<file path="config.mk">
export PLATFORM = asap7
export DESIGN_NAME = spi_slave
export DESIGN_NICKNAME = d
export VERILOG_FILES = /design/src/rtl/spi_slave_pkg.sv /design/src/rtl/spi_sync_edge.sv /design/src/rtl/spi_slave.sv
export SDC_FILE = /design/constraint.sdc
export NUM_CORES = 1
export LEC_CHECK = 0
export BUFFER_PORTS_ARGS = -buffer_cell BUFx2_ASAP7_75t_R
export CAP_MARGIN = 20
export CORE_MARGIN = 1
export CORE_UTILIZATION = 59
export CORNER = BC
export CTS_CLUSTER_SIZE = 12
export DETAILED_ROUTE_END_ITERATION = 8
export PLACE_DENSITY = 0.9
export SLEW_MARGIN = 5
export SYNTH_ARGS = -nofsm -noshare
export SYNTH_HDL_FRONTEND = slang
export SYNTH_SLANG_ARGS = --single-unit
</file>
<file path="constraint.sdc">
# times in ps, capacitances in fF
create_clock -name i_clk -period 240 [get_ports i_clk]
set_clock_uncertainty 15 [all_clocks]
set_input_delay 72 -clock i_clk [delete_from_list [all_inputs] [get_ports i_clk]]
set_output_delay 72 -clock i_clk [all_outputs]
set_load 1 [all_outputs]
</file>
<file path="src/rtl/spi_slave_pkg.sv">
`default_nettype none
// ============================================================================
//  Module   : spi_slave_pkg
//  Purpose  : Register map, STATUS/CTRL bit positions and FSM state type
//             shared by the SPI master and SPI slave endpoints.
//  Ports    : none (package)
//  Revision : 1.0  initial release
// ============================================================================
package spi_slave_pkg;

   // CPU register addresses
   localparam logic [3:0] c_ADDR_STATUS   = 4'd0;
   localparam logic [3:0] c_ADDR_DATA_OUT = 4'd1;
   localparam logic [3:0] c_ADDR_DATA_IN  = 4'd2;
   localparam logic [3:0] c_ADDR_CTRL     = 4'd3;

   // STATUS register bit positions
   localparam int c_STAT_BUSY     = 0;
   localparam int c_STAT_RX_VALID = 1;
   localparam int c_STAT_TX_FULL  = 2;
   localparam int c_STAT_OVERRUN  = 3;

   // CTRL register bit positions
   localparam int c_CTRL_CPHA = 0;
   localparam int c_CTRL_CPOL = 1;
   localparam int c_CTRL_EN   = 2;

   typedef enum logic [0:0] {
      ST_IDLE   = 1'b0,
      ST_ACTIVE = 1'b1
   } state_t;

endpackage
`default_nettype wire

</file>
<file path="src/rtl/spi_sync_edge.sv">
`default_nettype none
// ============================================================================
//  Module   : spi_sync_edge
//  Purpose  : Multi-stage synchroniser for an asynchronous pin, with
//             single-cycle rise/fall pulses derived from the last two
//             synchronised samples.
//  Ports    : i_clk, i_rst   - system clock, async active-high reset
//             i_din          - asynchronous input pin
//             o_dout         - synchronised level
//             o_rise, o_fall - one-cycle edge pulses (combinational)
//  Revision : 1.0  initial release
// ============================================================================
module spi_sync_edge #(
   parameter int   STAGES    = 2,
   parameter logic RESET_VAL = 1'b0
) (
   input  logic i_clk,
   input  logic i_rst,
   input  logic i_din,
   output logic o_dout,
   output logic o_rise,
   output logic o_fall
);

   // Fewer than two stages is not a synchroniser; clamp rather than fail.
   localparam int c_N = (STAGES < 2) ? 2 : STAGES;

   logic [c_N-1:0] r_sync;
   logic           r_prev;

   always_ff @(posedge i_clk or posedge i_rst) begin
      if (i_rst) begin
         r_sync <= {c_N{RESET_VAL}};
         r_prev <= RESET_VAL;
      end else begin
         r_sync <= {r_sync[c_N-2:0], i_din};
         r_prev <= r_sync[c_N-1];
      end
   end

   assign o_dout = r_sync[c_N-1];
   assign o_rise =  r_sync[c_N-1] & ~r_prev;
   assign o_fall = ~r_sync[c_N-1] &  r_prev;

endmodule
`default_nettype wire

</file>
<file path="src/rtl/spi_slave.sv">
`default_nettype none
// ============================================================================
//  Module   : spi_slave
//  Purpose  : SPI peripheral endpoint. Oversamples SCLK/MOSI/SS in the i_clk
//             domain, shifts bytes MSB-first in all four SPI modes, and
//             exposes a one-byte TX buffer, one-byte RX register and status
//             flags on the CPU register bus.
//  Ports    : i_clk, i_rst            - system clock, async active-high reset
//             i_SCLK, i_MOSI, i_SS    - SPI pins from the external master
//             o_MISO, o_MISO_oe       - SPI data out and its output enable
//             i_en, i_wr, i_addr      - register bus strobe / direction / addr
//             i_data, o_data          - write data / registered read data
//  Revision : 1.0  initial release
// ============================================================================
module spi_slave
   import spi_slave_pkg::*;
#(
   parameter int CLK_FREQ    = 48_000_000,
   parameter int SYNC_STAGES = 2
) (
   input  logic       i_clk,
   input  logic       i_rst,
   input  logic       i_SCLK,
   input  logic       i_MOSI,
   output logic       o_MISO,
   output logic       o_MISO_oe,
   input  logic       i_SS,
   input  logic       i_en,
   input  logic       i_wr,
   input  logic [3:0] i_addr,
   input  logic [7:0] i_data,
   output logic [7:0] o_data
);

   // SCLK must stay at or below this rate for the oversampler to see every edge.
   localparam int c_unused_max_sclk_hz = CLK_FREQ / 8;

   // ------------------------------------------------------------------
   // Pin synchronisers
   // ------------------------------------------------------------------
   logic w_sclk, w_sclk_rise, w_sclk_fall;
   logic w_ss, w_ss_rise, w_ss_fall;
   logic w_mosi, w_mosi_rise, w_mosi_fall;
   logic w_unused_pins;

   spi_sync_edge #(.STAGES(SYNC_STAGES), .RESET_VAL(1'b0)) u_sync_sclk (
      .i_clk (i_clk), .i_rst (i_rst), .i_din (i_SCLK),
      .o_dout(w_sclk), .o_rise(w_sclk_rise), .o_fall(w_sclk_fall)
   );

   // SS is preset high so reset never looks like a select.
   spi_sync_edge #(.STAGES(SYNC_STAGES), .RESET_VAL(1'b1)) u_sync_ss (
      .i_clk (i_clk), .i_rst (i_rst), .i_din (i_SS),
      .o_dout(w_ss), .o_rise(w_ss_rise), .o_fall(w_ss_fall)
   );

   spi_sync_edge #(.STAGES(SYNC_STAGES), .RESET_VAL(1'b0)) u_sync_mosi (
      .i_clk (i_clk), .i_rst (i_rst), .i_din (i_MOSI),
      .o_dout(w_mosi), .o_rise(w_mosi_rise), .o_fall(w_mosi_fall)
   );

   // MOSI is only ever used as a level; SCLK level is only used via its edges.
   assign w_unused_pins = &{1'b0, w_mosi_rise, w_mosi_fall, w_sclk};

   // ------------------------------------------------------------------
   // State
   // ------------------------------------------------------------------
   state_t     r_state, w_state_next;
   logic [2:0] r_ctrl;
   logic       r_cpol, r_cpha;          // mode in force for the current select
   logic [7:0] r_tx_buf;
   logic       r_tx_full;
   logic [7:0] r_rx_data;
   logic       r_rx_valid;
   logic       r_overrun;
   logic [7:0] r_shift;
   logic [2:0] r_bit_cnt;
   logic       r_miso;
   logic       r_miso_oe;
   logic [7:0] r_data;

   logic       w_en, w_busy;
   logic       w_start, w_stop;
   logic       w_act, w_lead, w_trail, w_sample, w_drive;
   logic       w_byte_done;
   logic [7:0] w_shift_in, w_reload_byte;
   logic       w_rd, w_wr;
   logic       w_wr_dout, w_wr_stat, w_wr_ctrl, w_rd_din;
   logic [7:0] w_rd_data;

   assign w_en   = r_ctrl[c_CTRL_EN];
   assign w_busy = w_en & ~w_ss;

   // ------------------------------------------------------------------
   // FSM next state
   // ------------------------------------------------------------------
   always_comb begin
      w_state_next = r_state;
      w_start      = 1'b0;
      w_stop       = 1'b0;
      case (r_state)
         ST_IDLE: begin
            if (w_en && w_ss_fall) begin
               w_state_next = ST_ACTIVE;
               w_start      = 1'b1;
            end
         end
         ST_ACTIVE: begin
            if (!w_en || w_ss_rise) begin
               w_state_next = ST_IDLE;
               w_stop       = 1'b1;
            end
         end
         default: w_state_next = ST_IDLE;
      endcase
   end

   always_ff @(posedge i_clk or posedge i_rst) begin
      if (i_rst) r_state <= ST_IDLE;
      else       r_state <= w_state_next;
   end

   // ------------------------------------------------------------------
   // SCLK edge roles; nothing shifts on the cycle the select ends.
   // ------------------------------------------------------------------
   assign w_act         = (r_state == ST_ACTIVE) && !w_stop;
   assign w_lead        = r_cpol ? w_sclk_fall : w_sclk_rise;
   assign w_trail       = r_cpol ? w_sclk_rise : w_sclk_fall;
   assign w_sample      = w_act && (r_cpha ? w_trail : w_lead);
   assign w_drive       = w_act && (r_cpha ? w_lead  : w_trail);
   assign w_byte_done   = w_sample && (r_bit_cnt == 3'd7);
   assign w_shift_in    = {r_shift[6:0], w_mosi};
   assign w_reload_byte = r_tx_full ? r_tx_buf : 8'h00;

   // ------------------------------------------------------------------
   // Register bus decode
   // ------------------------------------------------------------------
   assign w_rd      = i_en & ~i_wr;
   assign w_wr      = i_en &  i_wr;
   assign w_wr_dout = w_wr && (i_addr == c_ADDR_DATA_OUT);
   assign w_wr_stat = w_wr && (i_addr == c_ADDR_STATUS);
   assign w_wr_ctrl = w_wr && (i_addr == c_ADDR_CTRL);
   assign w_rd_din  = w_rd && (i_addr == c_ADDR_DATA_IN);

   always_comb begin
      w_rd_data = 8'h00;
      case (i_addr)
         c_ADDR_STATUS: begin
            w_rd_data[c_STAT_BUSY]     = w_busy;
            w_rd_data[c_STAT_RX_VALID] = r_rx_valid;
            w_rd_data[c_STAT_TX_FULL]  = r_tx_full;
            w_rd_data[c_STAT_OVERRUN]  = r_overrun;
         end
         c_ADDR_DATA_OUT: w_rd_data = r_tx_buf;
         c_ADDR_DATA_IN:  w_rd_data = r_rx_data;
         c_ADDR_CTRL:     w_rd_data = {5'b0, r_ctrl};
         default:         w_rd_data = 8'h00;
      endcase
   end

   // ------------------------------------------------------------------
   // CTRL and active mode
   // ------------------------------------------------------------------
   always_ff @(posedge i_clk or posedge i_rst) begin
      if (i_rst) begin
         r_ctrl <= 3'b000;
         r_cpol <= 1'b0;
         r_cpha <= 1'b0;
      end else begin
         if (w_wr_ctrl) r_ctrl <= i_data[2:0];
         if (w_start) begin
            r_cpol <= r_ctrl[c_CTRL_CPOL];
            r_cpha <= r_ctrl[c_CTRL_CPHA];
         end
      end
   end

   // ------------------------------------------------------------------
   // TX buffer: a CPU write in the reload cycle lands after the reload
   // consumed the old contents, so tx_full ends set.
   // ------------------------------------------------------------------
   always_ff @(posedge i_clk or posedge i_rst) begin
      if (i_rst) begin
         r_tx_buf  <= 8'h00;
         r_tx_full <= 1'b0;
      end else begin
         if (w_start || w_byte_done) r_tx_full <= 1'b0;
         if (w_wr_dout) begin
            r_tx_buf  <= i_data;
            r_tx_full <= 1'b1;
         end
      end
   end

   // ------------------------------------------------------------------
   // Shift register, bit counter and MISO
   // ------------------------------------------------------------------
   always_ff @(posedge i_clk or posedge i_rst) begin
      if (i_rst) begin
         r_shift   <= 8'h00;
         r_bit_cnt <= 3'd0;
         r_miso    <= 1'b0;
         r_miso_oe <= 1'b0;
      end else begin
         if (w_start) begin
            r_shift   <= w_reload_byte;
            r_bit_cnt <= 3'd0;
            r_miso    <= w_reload_byte[7];
            r_miso_oe <= 1'b1;
         end else begin
            if (w_stop) r_miso_oe <= 1'b0;
            if (w_byte_done) begin
               r_shift   <= w_reload_byte;
               r_bit_cnt <= 3'd0;
            end else if (w_sample) begin
               r_shift   <= w_shift_in;
               r_bit_cnt <= r_bit_cnt + 3'd1;
            end
            // After a sample the next outgoing bit sits in the MSB.
            if (w_drive) r_miso <= r_shift[7];
         end
      end
   end

   // ------------------------------------------------------------------
   // RX data and flags: byte completion wins over a read-clear, and an
   // overrun set wins over a clear in the same cycle.
   // ------------------------------------------------------------------
   always_ff @(posedge i_clk or posedge i_rst) begin
      if (i_rst) begin
         r_rx_data  <= 8'h00;
         r_rx_valid <= 1'b0;
         r_overrun  <= 1'b0;
      end else begin
         if (w_rd_din) r_rx_valid <= 1'b0;
         if (w_wr_stat && i_data[c_STAT_OVERRUN]) r_overrun <= 1'b0;
         if (w_byte_done) begin
            r_rx_data  <= w_shift_in;
            r_rx_valid <= 1'b1;
            if (r_rx_valid) r_overrun <= 1'b1;
         end
      end
   end

   // ------------------------------------------------------------------
   // Registered read data
   // ------------------------------------------------------------------
   always_ff @(posedge i_clk or posedge i_rst) begin
      if (i_rst)     r_data <= 8'h00;
      else if (w_rd) r_data <= w_rd_data;
   end

   assign o_data    = r_data;
   assign o_MISO    = r_miso;
   assign o_MISO_oe = r_miso_oe;

endmodule
`default_nettype wire

</file>
After elaboration in Yosys (flattened, before gate mapping)

Cells that the tools add are included.

Flip-flop bits (word level): 54
Bits of input ports: 19
Output and inout port bits: 10
Word-level logic and storage cells: 87

$add $sub $neg: 1
Equality and inequality tests: 4
Mux-type cells: 30
Bitwise gates (word level): 13
Reduce and logical (&&, ||, !) cells: 20

Operators with widths:

| operator              | number |
|---|---|
| $mux W8               | 4 |
| $mux W1               | 20 |
| $pmux W4 S4           | 1 |
| $logic_and A1 B1 Y1   | 10 |
| $mux W3               | 3 |
| $eq A4 B2 Y1 const B  | 2 |
| $pmux W4 S2           | 1 |
| $reduce_bool A2 Y1    | 4 |
| $and A1 B1 Y1         | 7 |
| $not A1 Y1            | 6 |
| $eq A4 B1 Y1 const B  | 1 |
| $logic_not A4 Y1      | 1 |
| $add A3 B1 Y3 const B | 1 |
| $eq A3 B3 Y1 const B  | 1 |
| $reduce_bool A3 Y1    | 1 |
| $logic_not A1 Y1      | 2 |
| $logic_or A1 B1 Y1    | 2 |
| $pmux W1 S2           | 1 |

Longest topological paths before layout

Gate-level depths: netlist (run 1).

Depth in word-level cells: 12
Depth in mapped cells: 8
Mapped depth without buffers: 5

Hierarchy

From an unflattened synthesis (run 1), not the netlist that was laid out.

Cells, all modules: 245
Area total of the unflattened synthesis: 39.279 um^2

Modules (own cells, without submodules):

| module        | instances | cells an instance | area an instance (um^2) | sequential area each (um^2) |
|---|---|---|---|---|
| spi_slave     | 1         | 218               | 34.511                  | 17.438 |
| spi_sync_edge | 3         | 9                 | 1.589                   | 1.137 |

Worst setup path after synthesis (run 1)

OpenSTA, ideal clock, no wires.

Path kind: input to register
From: input i_addr[0]
To: register r_tx_buf[7]
Arrival time: 191.4 ps
Data required time: 210.4 ps
Setup slack: 18.9 ps
Stages on the path: 8
Buffers on the path: 3
Cells stage by stage: INVx1 > OR3x1 > BUFx6f > OR3x1 > BUFx6f > BUFx6f > NAND2x1 > OA21x2

Longest elaborated chain between the ends: 2

RTL lines:

| element                | line             | text |
|---|---|---|
| start: declaration     | spi_slave.sv:30  | `input logic [3:0] i_addr,` |
| $eq A4 B1 Y1           | spi_slave.sv:140 | `assign w_wr_dout = w_wr && (i_addr == c_ADDR_DATA_OUT);` |
| $logic_and A1 B1 Y1    | spi_slave.sv:140 |  |
| end signal: assignment | spi_slave.sv:189 | `r_tx_buf <= i_data;` |
| end: declaration       | spi_slave.sv:71  | `logic [7:0] r_tx_buf;` |

No other way between the ends.
A chain may end at the register's enable or synchronous reset.

Final worst setup path (run 1)

From: register r_cpol
To: register r_overrun

Longest elaborated chain between the ends: 5
Elaborated cells on any way between the ends: 6
Classes of those cells: 4 x mux; 2 x reduce/logical

RTL lines:

| element                           | line                               | text |
|---|---|---|
| start: declaration                | spi_slave.sv:70                    | `logic r_cpol, r_cpha;` |
| start signal: assignment          | spi_slave.sv:172                   | `r_cpol <= r_ctrl[c_CTRL_CPOL];` |
| $mux W1, on equally long branches | spi_slave.sv:127, spi_slave.sv:128 |  |
| $mux W1 *                         | spi_slave.sv:129                   | `assign w_sample = w_act && (r_cpha ? w_trail : w_lead);` |
| $logic_and A1 B1 Y1 *             | spi_slave.sv:129                   |  |
| $logic_and A1 B1 Y1 *             | spi_slave.sv:131                   | `assign w_byte_done = w_sample && (r_bit_cnt == 3'd7);` |
| $mux W1 *                         | spi_slave.sv:237                   | `if (w_byte_done) begin` |
| end signal: assignment            | spi_slave.sv:233                   | `r_overrun <= 1'b0;` |
| end signal: assignment            | spi_slave.sv:236                   | `if (w_wr_stat && i_data[c_STAT_OVERRUN]) r_overrun <= 1'b0;` |
| end signal: assignment            | spi_slave.sv:240                   | `if (r_rx_valid) r_overrun <= 1'b1;` |
| end: declaration                  | spi_slave.sv:75                    | `logic r_overrun;` |

Mark *: on every way between the ends. The rest lies on a longest branch, timed or not.

==> results of run 1 <==
## power by group through the flow
stage	clock, W	combinational, W	sequential (W)
3_3_place_gp	0	0.000237	0.000459
6_report	0.000165	0.000242	0.000452
2_1_floorplan	0	0.000206	0.000448
4_1_cts	0.000167	0.000242	0.000452
5_1_grt	0.000176	0.000254	0.000457
3_5_place_dp	0	0.000241	0.000461
## stage by stage
| step | power (W) | instances |
|---|---|---|
| floorplan | 0.000653 | 308 |
| global placement | 0.000696 | 394 |
| detailed placement | 0.000702 | 394 |
| CTS | 0.000860 | 402 |
| global route | 0.000887 | 402 |
| finish | 0.000860 | 402 |
## logic make-up after synthesis
family	Yosys count
other cells	1
flops	54
simple gates	67
compound gates	91
xor+xnor	2
buf+inv	40
## metal layers
layer	up-vias	track usage, %
M1	998	-
M2	1505	19.7
M3	180	18.9
M4	24	2.64
M5	0	2.75
M6	0	0
M7	-	0
## how the worst max path moves through the flow
stage | slack (ps) | end | cells after the start
final | 9 | r_overrun$_DFF_PP0_ | 5
after global routing | 4 | r_overrun$_DFF_PP0_ | 5
after CTS | 10 | r_overrun$_DFF_PP0_ | 5
after detailed placement | 15 | o_data[0]$_DFFE_PP0P_ | 6
after global placement | 16 | o_data[0]$_DFFE_PP0P_ | 6
after floorplan | 7 | u_sync_ss.r_prev$_DFF_PP1_ | 1
## cell usage after synthesis, types with 2 or more instances
cell,n
AO22x1,2
BUFx2,5
NOR2x1,4
BUFx3,3
DFFASRHQNx1,54
NAND2x1,14
BUFx6f,5
AND2x2,9
AOI211x1,8
AOI21x1,21
OR3x1,10
OA22x2,2
INVx1,26
AND3x1,22
AND4x1,2
OA211x2,8
OA21x2,41
OR4x1,2
AO21x1,6
## worst reg2reg max path: cells and delay by family, from the launching register on
kind | cells | stage delay [ps]
xor gates and xnor gates | 1 | 31
AOI/OAI and AO/OA | 2 | 52
DFF | 1 | 57
and+or+nand+nor | 2 | 61
## final cells by class
cell class,instances,area (um^2)
tie,54,2.36
clock inverter,3,0.554
inverter,27,1.21
fill,337,19.4
sequential,54,20.5
tap,60,1.75
clock buffer,5,0.365
multi-input combinational,160,16.8
timing repair buffer,39,3.12
## state kept, by name (all words and copies together), names as in the netlist
name                count
u_sync_ss.r_sync        2
r_bit_cnt               3
u_sync_mosi.r_sync      2
u_sync_sclk.r_prev      1
r_tx_full               1
r_overrun               1
r_tx_buf                8
r_rx_valid              1
r_state                 1
o_MISO                  1
r_cpha                  1
o_MISO_oe               1
u_sync_ss.r_prev        1
o_data                  8
r_rx_data               8
r_shift                 8
r_ctrl                  3
u_sync_sclk.r_sync      2
r_cpol                  1
==> impl_metrics.json, run 1 <==
{
  "worstHoldStart": "i_MOSI",
  "synth.top_cell.area_share_pct": 51.3,
  "cts_setup_buffers": 0,
  "drt_pass1_iterations": 4,
  "core_um2": 66.0,
  "hold_end": "u_sync_mosi.r_sync[0]$_DFF_PP0_",
  "cts_root_buf": "BUFx2",
  "synthSimpleGateAreaFrac_pct": 15.1,
  "vdd_ir_drop_max_v": 0.00539,
  "dr_total_vias": 2707,
  "placed_area_um2": 45.8,
  "period_share_pct": 96.2,
  "post_cts_resize_count": 0,
  "setup_viol": 0,
  "drv_cap": 0,
  "chipHeight_um": 10.2,
  "drt_iter0_markers": 42,
  "crit_path_start_kind": "flop",
  "syn_area_um2": 39.9,
  "seqPwrFrac_pct": 52.6,
  "synth_comb_area_leader": "compound AO/OA/AOI/OAI gates",
  "hold_buffers": 0,
  "p_int_w": 0.000553,
  "routabilityCongestion": 0.534,
  "port_buffers": 28,
  "worstSetupPathType": "reg2reg",
  "async_reset_ff_share_pct": 100,
  "initial_core_util_pct": 60.4,
  "dieArea_um2": 105,
  "final_area_um2": 46.7,
  "clock-sinks": 54,
  "layout_common_cells": "DFFASRHQNx1 (54), TIEHIx1 (54), OA21x2 (41)",
  "diodes": 0,
  "clkLatencyLatePin_ps": 46,
  "drive_above_1_share_pct": 33.6,
  "ios": 29,
  "fp-row-count": 30,
  "wl_m3_um": 377,
  "crit_path_end_kind": "flop",
  "track_usage_pct": 8.99,
  "grt.overflow.total": 0,
  "setup-tns-final_ps": 0,
  "floorplan.die.width_um": 10.2,
  "top_layer_used": "M5",
  "leakage_nw": 22.2,
  "r2r_end": "r_overrun$_DFF_PP0_",
  "drcViolationCount": 0,
  "critPathSlowestCell": "DFFASRHQNx1",
  "cts_buffers": 5,
  "synthFlopType": "DFFASRHQNx1",
  "powerDensity_nw_per_um2": 18400,
  "finalHoldViolCount": 0,
  "ys_ff_latch": 54,
  "via_per_inst": 6.73,
  "crit_start": "r_cpol$_DFFE_PP0P_",
  "fin_ws_ps": 9.19,
  "grt_pass1_wl_mm": 1.17,
  "reg2reg_depth": 5,
  "max-slew-margin-rel_pct": 69.2,
  "crit_path_cell_trace": "XOR2x2 > AND3x1 > OA21x2 > NAND2x1 > OAI22x1",
  "rr_startpoint": "r_cpol$_DFFE_PP0P_",
  "timing.hold.ws_ps": 5.17,
  "fin_crit_ps": 231,
  "tightest_slew_ps": 98.7,
  "synth_warnings": 1,
  "fin_util_pct": 70.7,
  "crit_family": "simple AND/OR/NAND/NOR gates",
  "routed_wl_um": 702,
  "synth_cells": 255,
  "ant_nets": 0,
  "synth_compound_area_share_pct": 26.3,
  "grt_max_degree": 24,
  "synth_xor_xnor_area_share_pct": 0.804,
  "status": "finished, final reports clean",
  "synthDistinctLibCells": 30,
  "grt_setup_unrepaired": "no",
  "regToRegSetupSlack_ps": 9,
  "switchingPower_w": 0.000308,
  "yosys.area.top_type": "DFFASRHQNx1",
  "cts_tree": "built",
  "seq_area_frac_synth_pct": 51.3,
  "routedWlPerCell_um": 1.75,
  "critical_path_arrival_ps": 247,
  "swShare_pct": 35.8,
  "htreeDepth": 2,
  "syn_area_per_cell_um2": 0.157,
  "path_buf_inv": 0,
  "synthToLayoutAreaGrowth_pct": 16.9,
  "cts_max_path_buffers": 2,
  "synthAdderAreaFrac_pct": 0,
  "final_nets": 360,
  "grt_pass1_vias": 2531,
  "hold_depth": 1,
  "slowest_delay_ps": 57,
  "path_clk_slew_ps": 40,
  "fmax_mhz": 4330,
  "critPathMaxFanout": 12,
  "p_comb_share_pct": 28.2,
  "dp_hpwl_um": 543,
  "wl_m2_um": 236,
  "clkPwrFrac_pct": 19.2,
  "required_ps": 256,
  "slew_viol_final": 0,
  "synth_area_leaders": "DFFASRHQNx1 (51%), OA21x2 (10%), AOI21x1 (6.1%), AND3x1 (4.8%), AOI211x1 (3.5%)",
  "dpl_worst_slack_ps": 14.8,
  "m4RoutedLength_um": 67,
  "min_path_type": "in2reg"
}
(Power assumes the default switching activity.)
==> run 2: changes to the inputs <==
--- a/config.mk
+++ b/config.mk
@@ -5,6 +5,7 @@
 export SDC_FILE = /design/constraint.sdc
 export NUM_CORES = 1
 export LEC_CHECK = 0
+export ABC_AREA = 1
 export BUFFER_PORTS_ARGS = -buffer_cell BUFx2_ASAP7_75t_R
 export CAP_MARGIN = 20
 export CORE_MARGIN = 1
==> run 2 against run 1 <==
Setup slack gained 3.0 ps. Die area grew 0.39%. Worst hold slack gained 4.4 ps. Area after synthesis grew 0.48%. Global-route usage shrank 0.051 points. Sequential power shrank 2%. Clock power shrank 11%. Highest routed layer unchanged.
==> impl_metrics.json, run 2 <==
{
  "regToRegSetupSlack_ps": 12,
  "timing.hold.ws_ps": 9.53,
  "ys_ff_latch": 54,
  "dp_hpwl_um": 541,
  "clkLatencyLatePin_ps": 43,
  "fin_crit_ps": 228,
  "dr_total_vias": 2667,
  "post_cts_resize_count": 0,
  "cts_tree": "built",
  "status": "finished, final reports clean",
  "drt_iter0_markers": 55,
  "reg2reg_depth": 7,
  "wl_m3_um": 364,
  "floorplan.die.width_um": 10.2,
  "rr_startpoint": "r_cpol$_DFFE_PP0P_",
  "fp-row-count": 30,
  "fin_cells": 424,
  "seqCellArea_um2": 20.5,
  "grt_pass1_wl_mm": 1.18,
  "synth.top_cell.area_share_pct": 51.0,
  "setup_viol": 0,
  "drcViolationCount": 0,
  "m4RoutedLength_um": 84,
  "slew_viol_final": 0,
  "tightest_slew_ps": 95.0,
  "routedWlPerCell_um": 1.66,
  "routabilityCongestion": 0.576,
  "fillers": 360,
  "critPathMaxFanout": 26,
  "min_path_type": "in2reg",
  "setup-tns-final_ps": 0,
  "fmax_mhz": 4390,
  "grt_setup_unrepaired": "no",
  "max-slew-margin-rel_pct": 70.3,
  "drt_pass1_iterations": 4,
  "multi_input_area_um2": 16.0,
  "track_usage_pct": 8.94,
  "grt_pass1_vias": 2521,
  "required_ps": 254,
  "hold_depth": 1,
  "via_per_inst": 6.29,
  "hold_end": "u_sync_sclk.r_sync[0]$_DFF_PP0_",
  "worstSetupPathType": "reg2reg",
  "worstHoldStart": "i_SCLK",
  "synthDistinctLibCells": 27,
  "routed_wl_um": 703,
  "crit_path_end_kind": "flop",
  "cts_buffers": 5,
  "synthToLayoutAreaGrowth_pct": 16.4,
  "leakage_nw": 20.6,
  "async_reset_ff_share_pct": 100,
  "dp_cells": 417,
  "chipHeight_um": 10.2,
  "vdd_ir_drop_max_v": 0.00471,
  "htreeDepth": 2,
  "final_area_um2": 46.7,
  "path_clk_slew_ps": 34,
  "powerDensity_nw_per_um2": 19500,
  "placed_area_um2": 46.0,
  "syn_area_per_cell_um2": 0.145,
  "syn_area_um2": 40.1,
  "crit_path_start_kind": "flop",
  "ios": 29,
  "wl_m2_um": 241,
  "finalHoldViolCount": 0,
  "ant_nets": 0,
  "core_um2": 66.5,
  "cts_root_buf": "BUFx2",
  "diodes": 0,
  "synth_area_leaders": "DFFASRHQNx1 (51%), NOR2x1 (8.7%), AO21x1 (6.3%), AOI21x1 (5.8%), INVx1 (5.6%)",
  "synth_cells": 276,
  "synthFlopType": "DFFASRHQNx1",
  "drv_cap": 0,
  "grt.overflow.total": 0,
  "r2r_end": "r_rx_data[0]$_DFFE_PP0P_",
  "clock-sinks": 54,
  "synth.most_common_cell": "DFFASRHQNx1",
  "layout_common_cells": "DFFASRHQNx1 (54), TIEHIx1 (54), INVx1 (51)",
  "grt_max_degree": 27,
  "final_nets": 384,
  "drive_above_1_share_pct": 20.6,
  "period_share_pct": 94.9,
  "cts_max_path_buffers": 2,
  "synth_warnings": 1,
  "critical_path_arrival_ps": 241,
  "yosys.area.top_type": "DFFASRHQNx1",
  "dieArea_um2": 105,
  "netlist_top_cells_count": "DFFASRHQNx1 (54), INVx1 (51), NOR2x1 (40)",
  "seq_area_frac_synth_pct": 51.0,
  "port_buffers": 28,
  "hold_buffers": 0,
  "initial_core_util_pct": 60.3
}
[run 2: what timing repair did]
item	CTS	global route
setup buffers	0	1
endpoints found under the setup margin	0	3
endpoints found under the hold margin	0	0
[run 2: kinds of logic after synthesis]
| logic type | synth area share [%] |
|---|---|
| AOI/OAI and AO/OA | 23.2 |
| buffers and inverters | 8.98 |
| DFF | 51.0 |
| other | 0.109 |
| and+or+nand+nor | 16.7 |
[run 2: power breakdown]
part           internal (W)  switching, W  total, W
Sequential         0.000374     0.0000684  0.000442
Clock             0.0000474     0.0000992  0.000147
Combinational      0.000141      0.000179  0.000321
[run 2: worst max path at each step]
| stage | slack [ps] | endpoint | startpoint | cells past startpoint |
|---|---|---|---|---|
| 4_1_cts | 11 | r_shift[4]$_DFFE_PP0P_ | u_sync_sclk.r_prev$_DFF_PP0_ | 7 |
| 2_1_floorplan | 7 | u_sync_ss.r_prev$_DFF_PP1_ | i_rst | 1 |
| 6_report | 12 | r_rx_data[0]$_DFFE_PP0P_ | r_cpol$_DFFE_PP0P_ | 7 |
| 3_3_place_gp | 22 | r_shift[4]$_DFFE_PP0P_ | u_sync_sclk.r_sync[1]$_DFF_PP0_ | 7 |
| 3_5_place_dp | 17 | r_shift[4]$_DFFE_PP0P_ | u_sync_sclk.r_prev$_DFF_PP0_ | 7 |
| 5_1_grt | 6 | r_rx_data[0]$_DFFE_PP0P_ | r_cpol$_DFFE_PP0P_ | 7 |
[run 2: stage by stage]
step	total power, W	setup slack (ps)	utilization, %
after floorplan	0.000719	7.25	-
after global placement	0.000756	22.1	69.2
after detailed placement	0.000765	17.3	69.2
after CTS	0.000904	10.7	70.0
after global routing	0.000938	5.92	70.2
final	0.000909	12.2	70.2
[run 2: metal layers]
layer,vias to the layer above,part of all wire [%],global-route usage (%)
M5,0,1.8,1.88
M4,14,12,2.40
M3,199,52,18.7
M6,0,0,0
M1,995,-,-
M7,-,0,0
M2,1459,34,20.5
[run 2: layout make-up]
cell class / instances / share of cell area (%)
clock buffers: 6 / 1.16
inverters: 56 / 5.53
multi-input cells: 156 / 34.3
repair buffers: 38 / 6.37
tie cells: 54 / 5.06
flip-flops and latches: 54 / 43.9
well taps: 60 / 3.75
[run 2: worst max-delay path, stage by stage (launching register included)]
cell         delay (ps)
DFFASRHQNx1          63
INVx2                15
OAI21x1              14
NAND3x1              17
AOI211x1             18
BUFx3                34
NOR2x1               14
AO21x1               14
==> run 3: changes to the inputs <==
--- a/config.mk
+++ b/config.mk
@@ -13,7 +13,7 @@
 export CORNER = BC
 export CTS_CLUSTER_SIZE = 12
 export DETAILED_ROUTE_END_ITERATION = 8
-export PLACE_DENSITY = 0.9
+export PLACE_DENSITY = 0.79
 export SLEW_MARGIN = 5
 export SYNTH_ARGS = -nofsm -noshare
 export SYNTH_HDL_FRONTEND = slang
==> run 3 against run 2 <==
Setup slack worse by 5.5 ps. Routed wire length fell by 4.7%. Die area unchanged. Sequential power about the same. First-iteration DRC count shrank 40%. Critical path depth unchanged. Sequential share of layout area hardly changed. Largest cell class unchanged. Largest power group unchanged. Highest routed layer unchanged.
==> impl_metrics.json, run 3 (synthesized netlist as in run 2, its figures left out) <==
{
  "status": "finished, final reports clean",
  "dr_total_vias": 2511,
  "reg2reg_depth": 7,
  "hold_buffers": 0,
  "finalHoldViolCount": 0,
  "wl_m2_um": 257,
  "ant_nets": 0,
  "routedWlPerCell_um": 1.58,
  "routed_wl_um": 670,
  "crit_path_start_kind": "flop",
  "routabilityCongestion": 0.548,
  "clkLatencyLatePin_ps": 43,
  "cts_tree": "built",
  "critical_path_arrival_ps": 247,
  "cts_max_path_buffers": 2,
  "chipHeight_um": 10.2,
  "max-slew-margin-rel_pct": 72.3,
  "drv_cap": 0,
  "port_buffers": 28,
  "diodes": 0,
  "synthToLayoutAreaGrowth_pct": 16.5,
  "grt_max_degree": 27,
  "period_share_pct": 97.2,
  "dp_hpwl_um": 526,
  "rr_startpoint": "r_cpol$_DFFE_PP0P_",
  "m4RoutedLength_um": 54,
  "cts_root_buf": "BUFx2",
  "cts_buffers": 5,
  "htreeDepth": 2,
  "vdd_ir_drop_max_v": 0.00427,
  "placed_area_um2": 46.1,
  "fin_cells": 424,
  "grt_pass1_wl_mm": 1.13,
  "dp_cells": 417,
  "r2r_end": "r_shift[3]$_DFFE_PP0P_",
  "setup-tns-final_ps": 0,
  "grt.overflow.total": 0,
  "cp-endpoint": "r_shift[3]$_DFFE_PP0P_",
  "min_path_type": "in2reg",
  "post_cts_resize_count": 0,
  "path_clk_slew_ps": 35,
  "drive_above_1_share_pct": 20.6,
  "worstSetupPathType": "reg2reg",
  "finalPower_w": 0.000908,
  "setup_viol": 0,
  "final_nets": 383,
  "crit_path_end_kind": "flop",
  "final_area_um2": 46.7,
  "tightest_slew_ps": 88.7,
  "worstHoldStart": "i_SCLK",
  "slew_viol_final": 0,
  "floorplan.die.width_um": 10.2,
  "core_um2": 66.5,
  "clock-sinks": 54,
  "leakage_nw": 20.5,
  "ios": 29,
  "grt_pass1_vias": 2438,
  "multi_input_area_um2": 16.0,
  "grt_setup_unrepaired": "no",
  "seqCellArea_um2": 20.5,
  "timing.hold.ws_ps": 9.60,
  "layout_common_cells": "DFFASRHQNx1 (54), TIEHIx1 (54), INVx1 (51)",
  "crit_start": "r_cpol$_DFFE_PP0P_",
  "dieArea_um2": 105,
  "wl_m3_um": 343,
  "drt_iter0_markers": 33,
  "top_layer_used": "M5",
  "track_usage_pct": 8.65,
  "required_ps": 254,
  "critPathMaxFanout": 10,
  "powerDensity_nw_per_um2": 19400,
  "fin_crit_ps": 233,
  "initial_core_util_pct": 60.3,
  "cts_setup_buffers": 0,
  "drcViolationCount": 0,
  "regToRegSetupSlack_ps": 7,
  "via_per_inst": 5.92,
  "fillers": 376,
  "fmax_mhz": 4290,
  "fp-row-count": 30,
  "drt_pass1_iterations": 2
}
==> run 3: cell types whose count changed in the layout (fill, tap and decap cells not counted) <==
cell,before,now
BUFx3,9,7
INVx3,2,3
BUFx6f,1,2
==> run 3: worst min-delay path by stage <==
stage | endpoint | slack [ps] | cells after the start
CTS | u_sync_mosi.r_sync[0]$_DFF_PP0_ | 10 | 1
floorplan | u_sync_mosi.r_sync[1]$_DFF_PP0_ | 16 | 1
global route | u_sync_mosi.r_sync[0]$_DFF_PP0_ | 6 | 1
detailed placement | u_sync_sclk.r_sync[1]$_DFF_PP0_ | 16 | 1
global placement | u_sync_mosi.r_sync[1]$_DFF_PP0_ | 16 | 1
finish | u_sync_sclk.r_sync[0]$_DFF_PP0_ | 10 | 1
==> run 3: power breakdown <==
group          total, W  switching [W]  internal (W)
Sequential     0.000440      0.0000662      0.000374
Clock          0.000153       0.000103     0.0000499
Combinational  0.000315       0.000177      0.000138
==> run 3: stage by stage <==
step	utilization, %	setup WS (ps)
final	70.3	6.69
after global routing	70.3	0.570
after CTS	70.3	9.67
after detailed placement	69.3	16.2
after global placement	69.3	18.7
after floorplan	-	7.25
==> run 3: per-layer routing <==
layer  vias up  global-route usage (%)
M1         994                       -
M7           -                       0
M6           0                       0
M5           0                    2.13
M4          15                    2.68
M2        1391                    19.7
M3         111                    17.7
==> run 3: critical path: stages (launching register included) <==
cell and delay [ps]:
DFFASRHQNx1 64, INVx2 15, OAI21x1 14, NAND3x1 17
AOI21x1 22, AOI21x1 42, AOI21x1 15, AOI21x1 11
==> run 3: final cells by class <==
type / instances / area share (%)
multi-input combinational: 156 / 34.2
sequential: 54 / 43.8
clock buffer: 6 / 1.15
tie: 54 / 5.06
tap: 60 / 3.75
clock inverter: 1 / 0.156
timing repair buffer: 37 / 6.30
inverter: 56 / 5.52
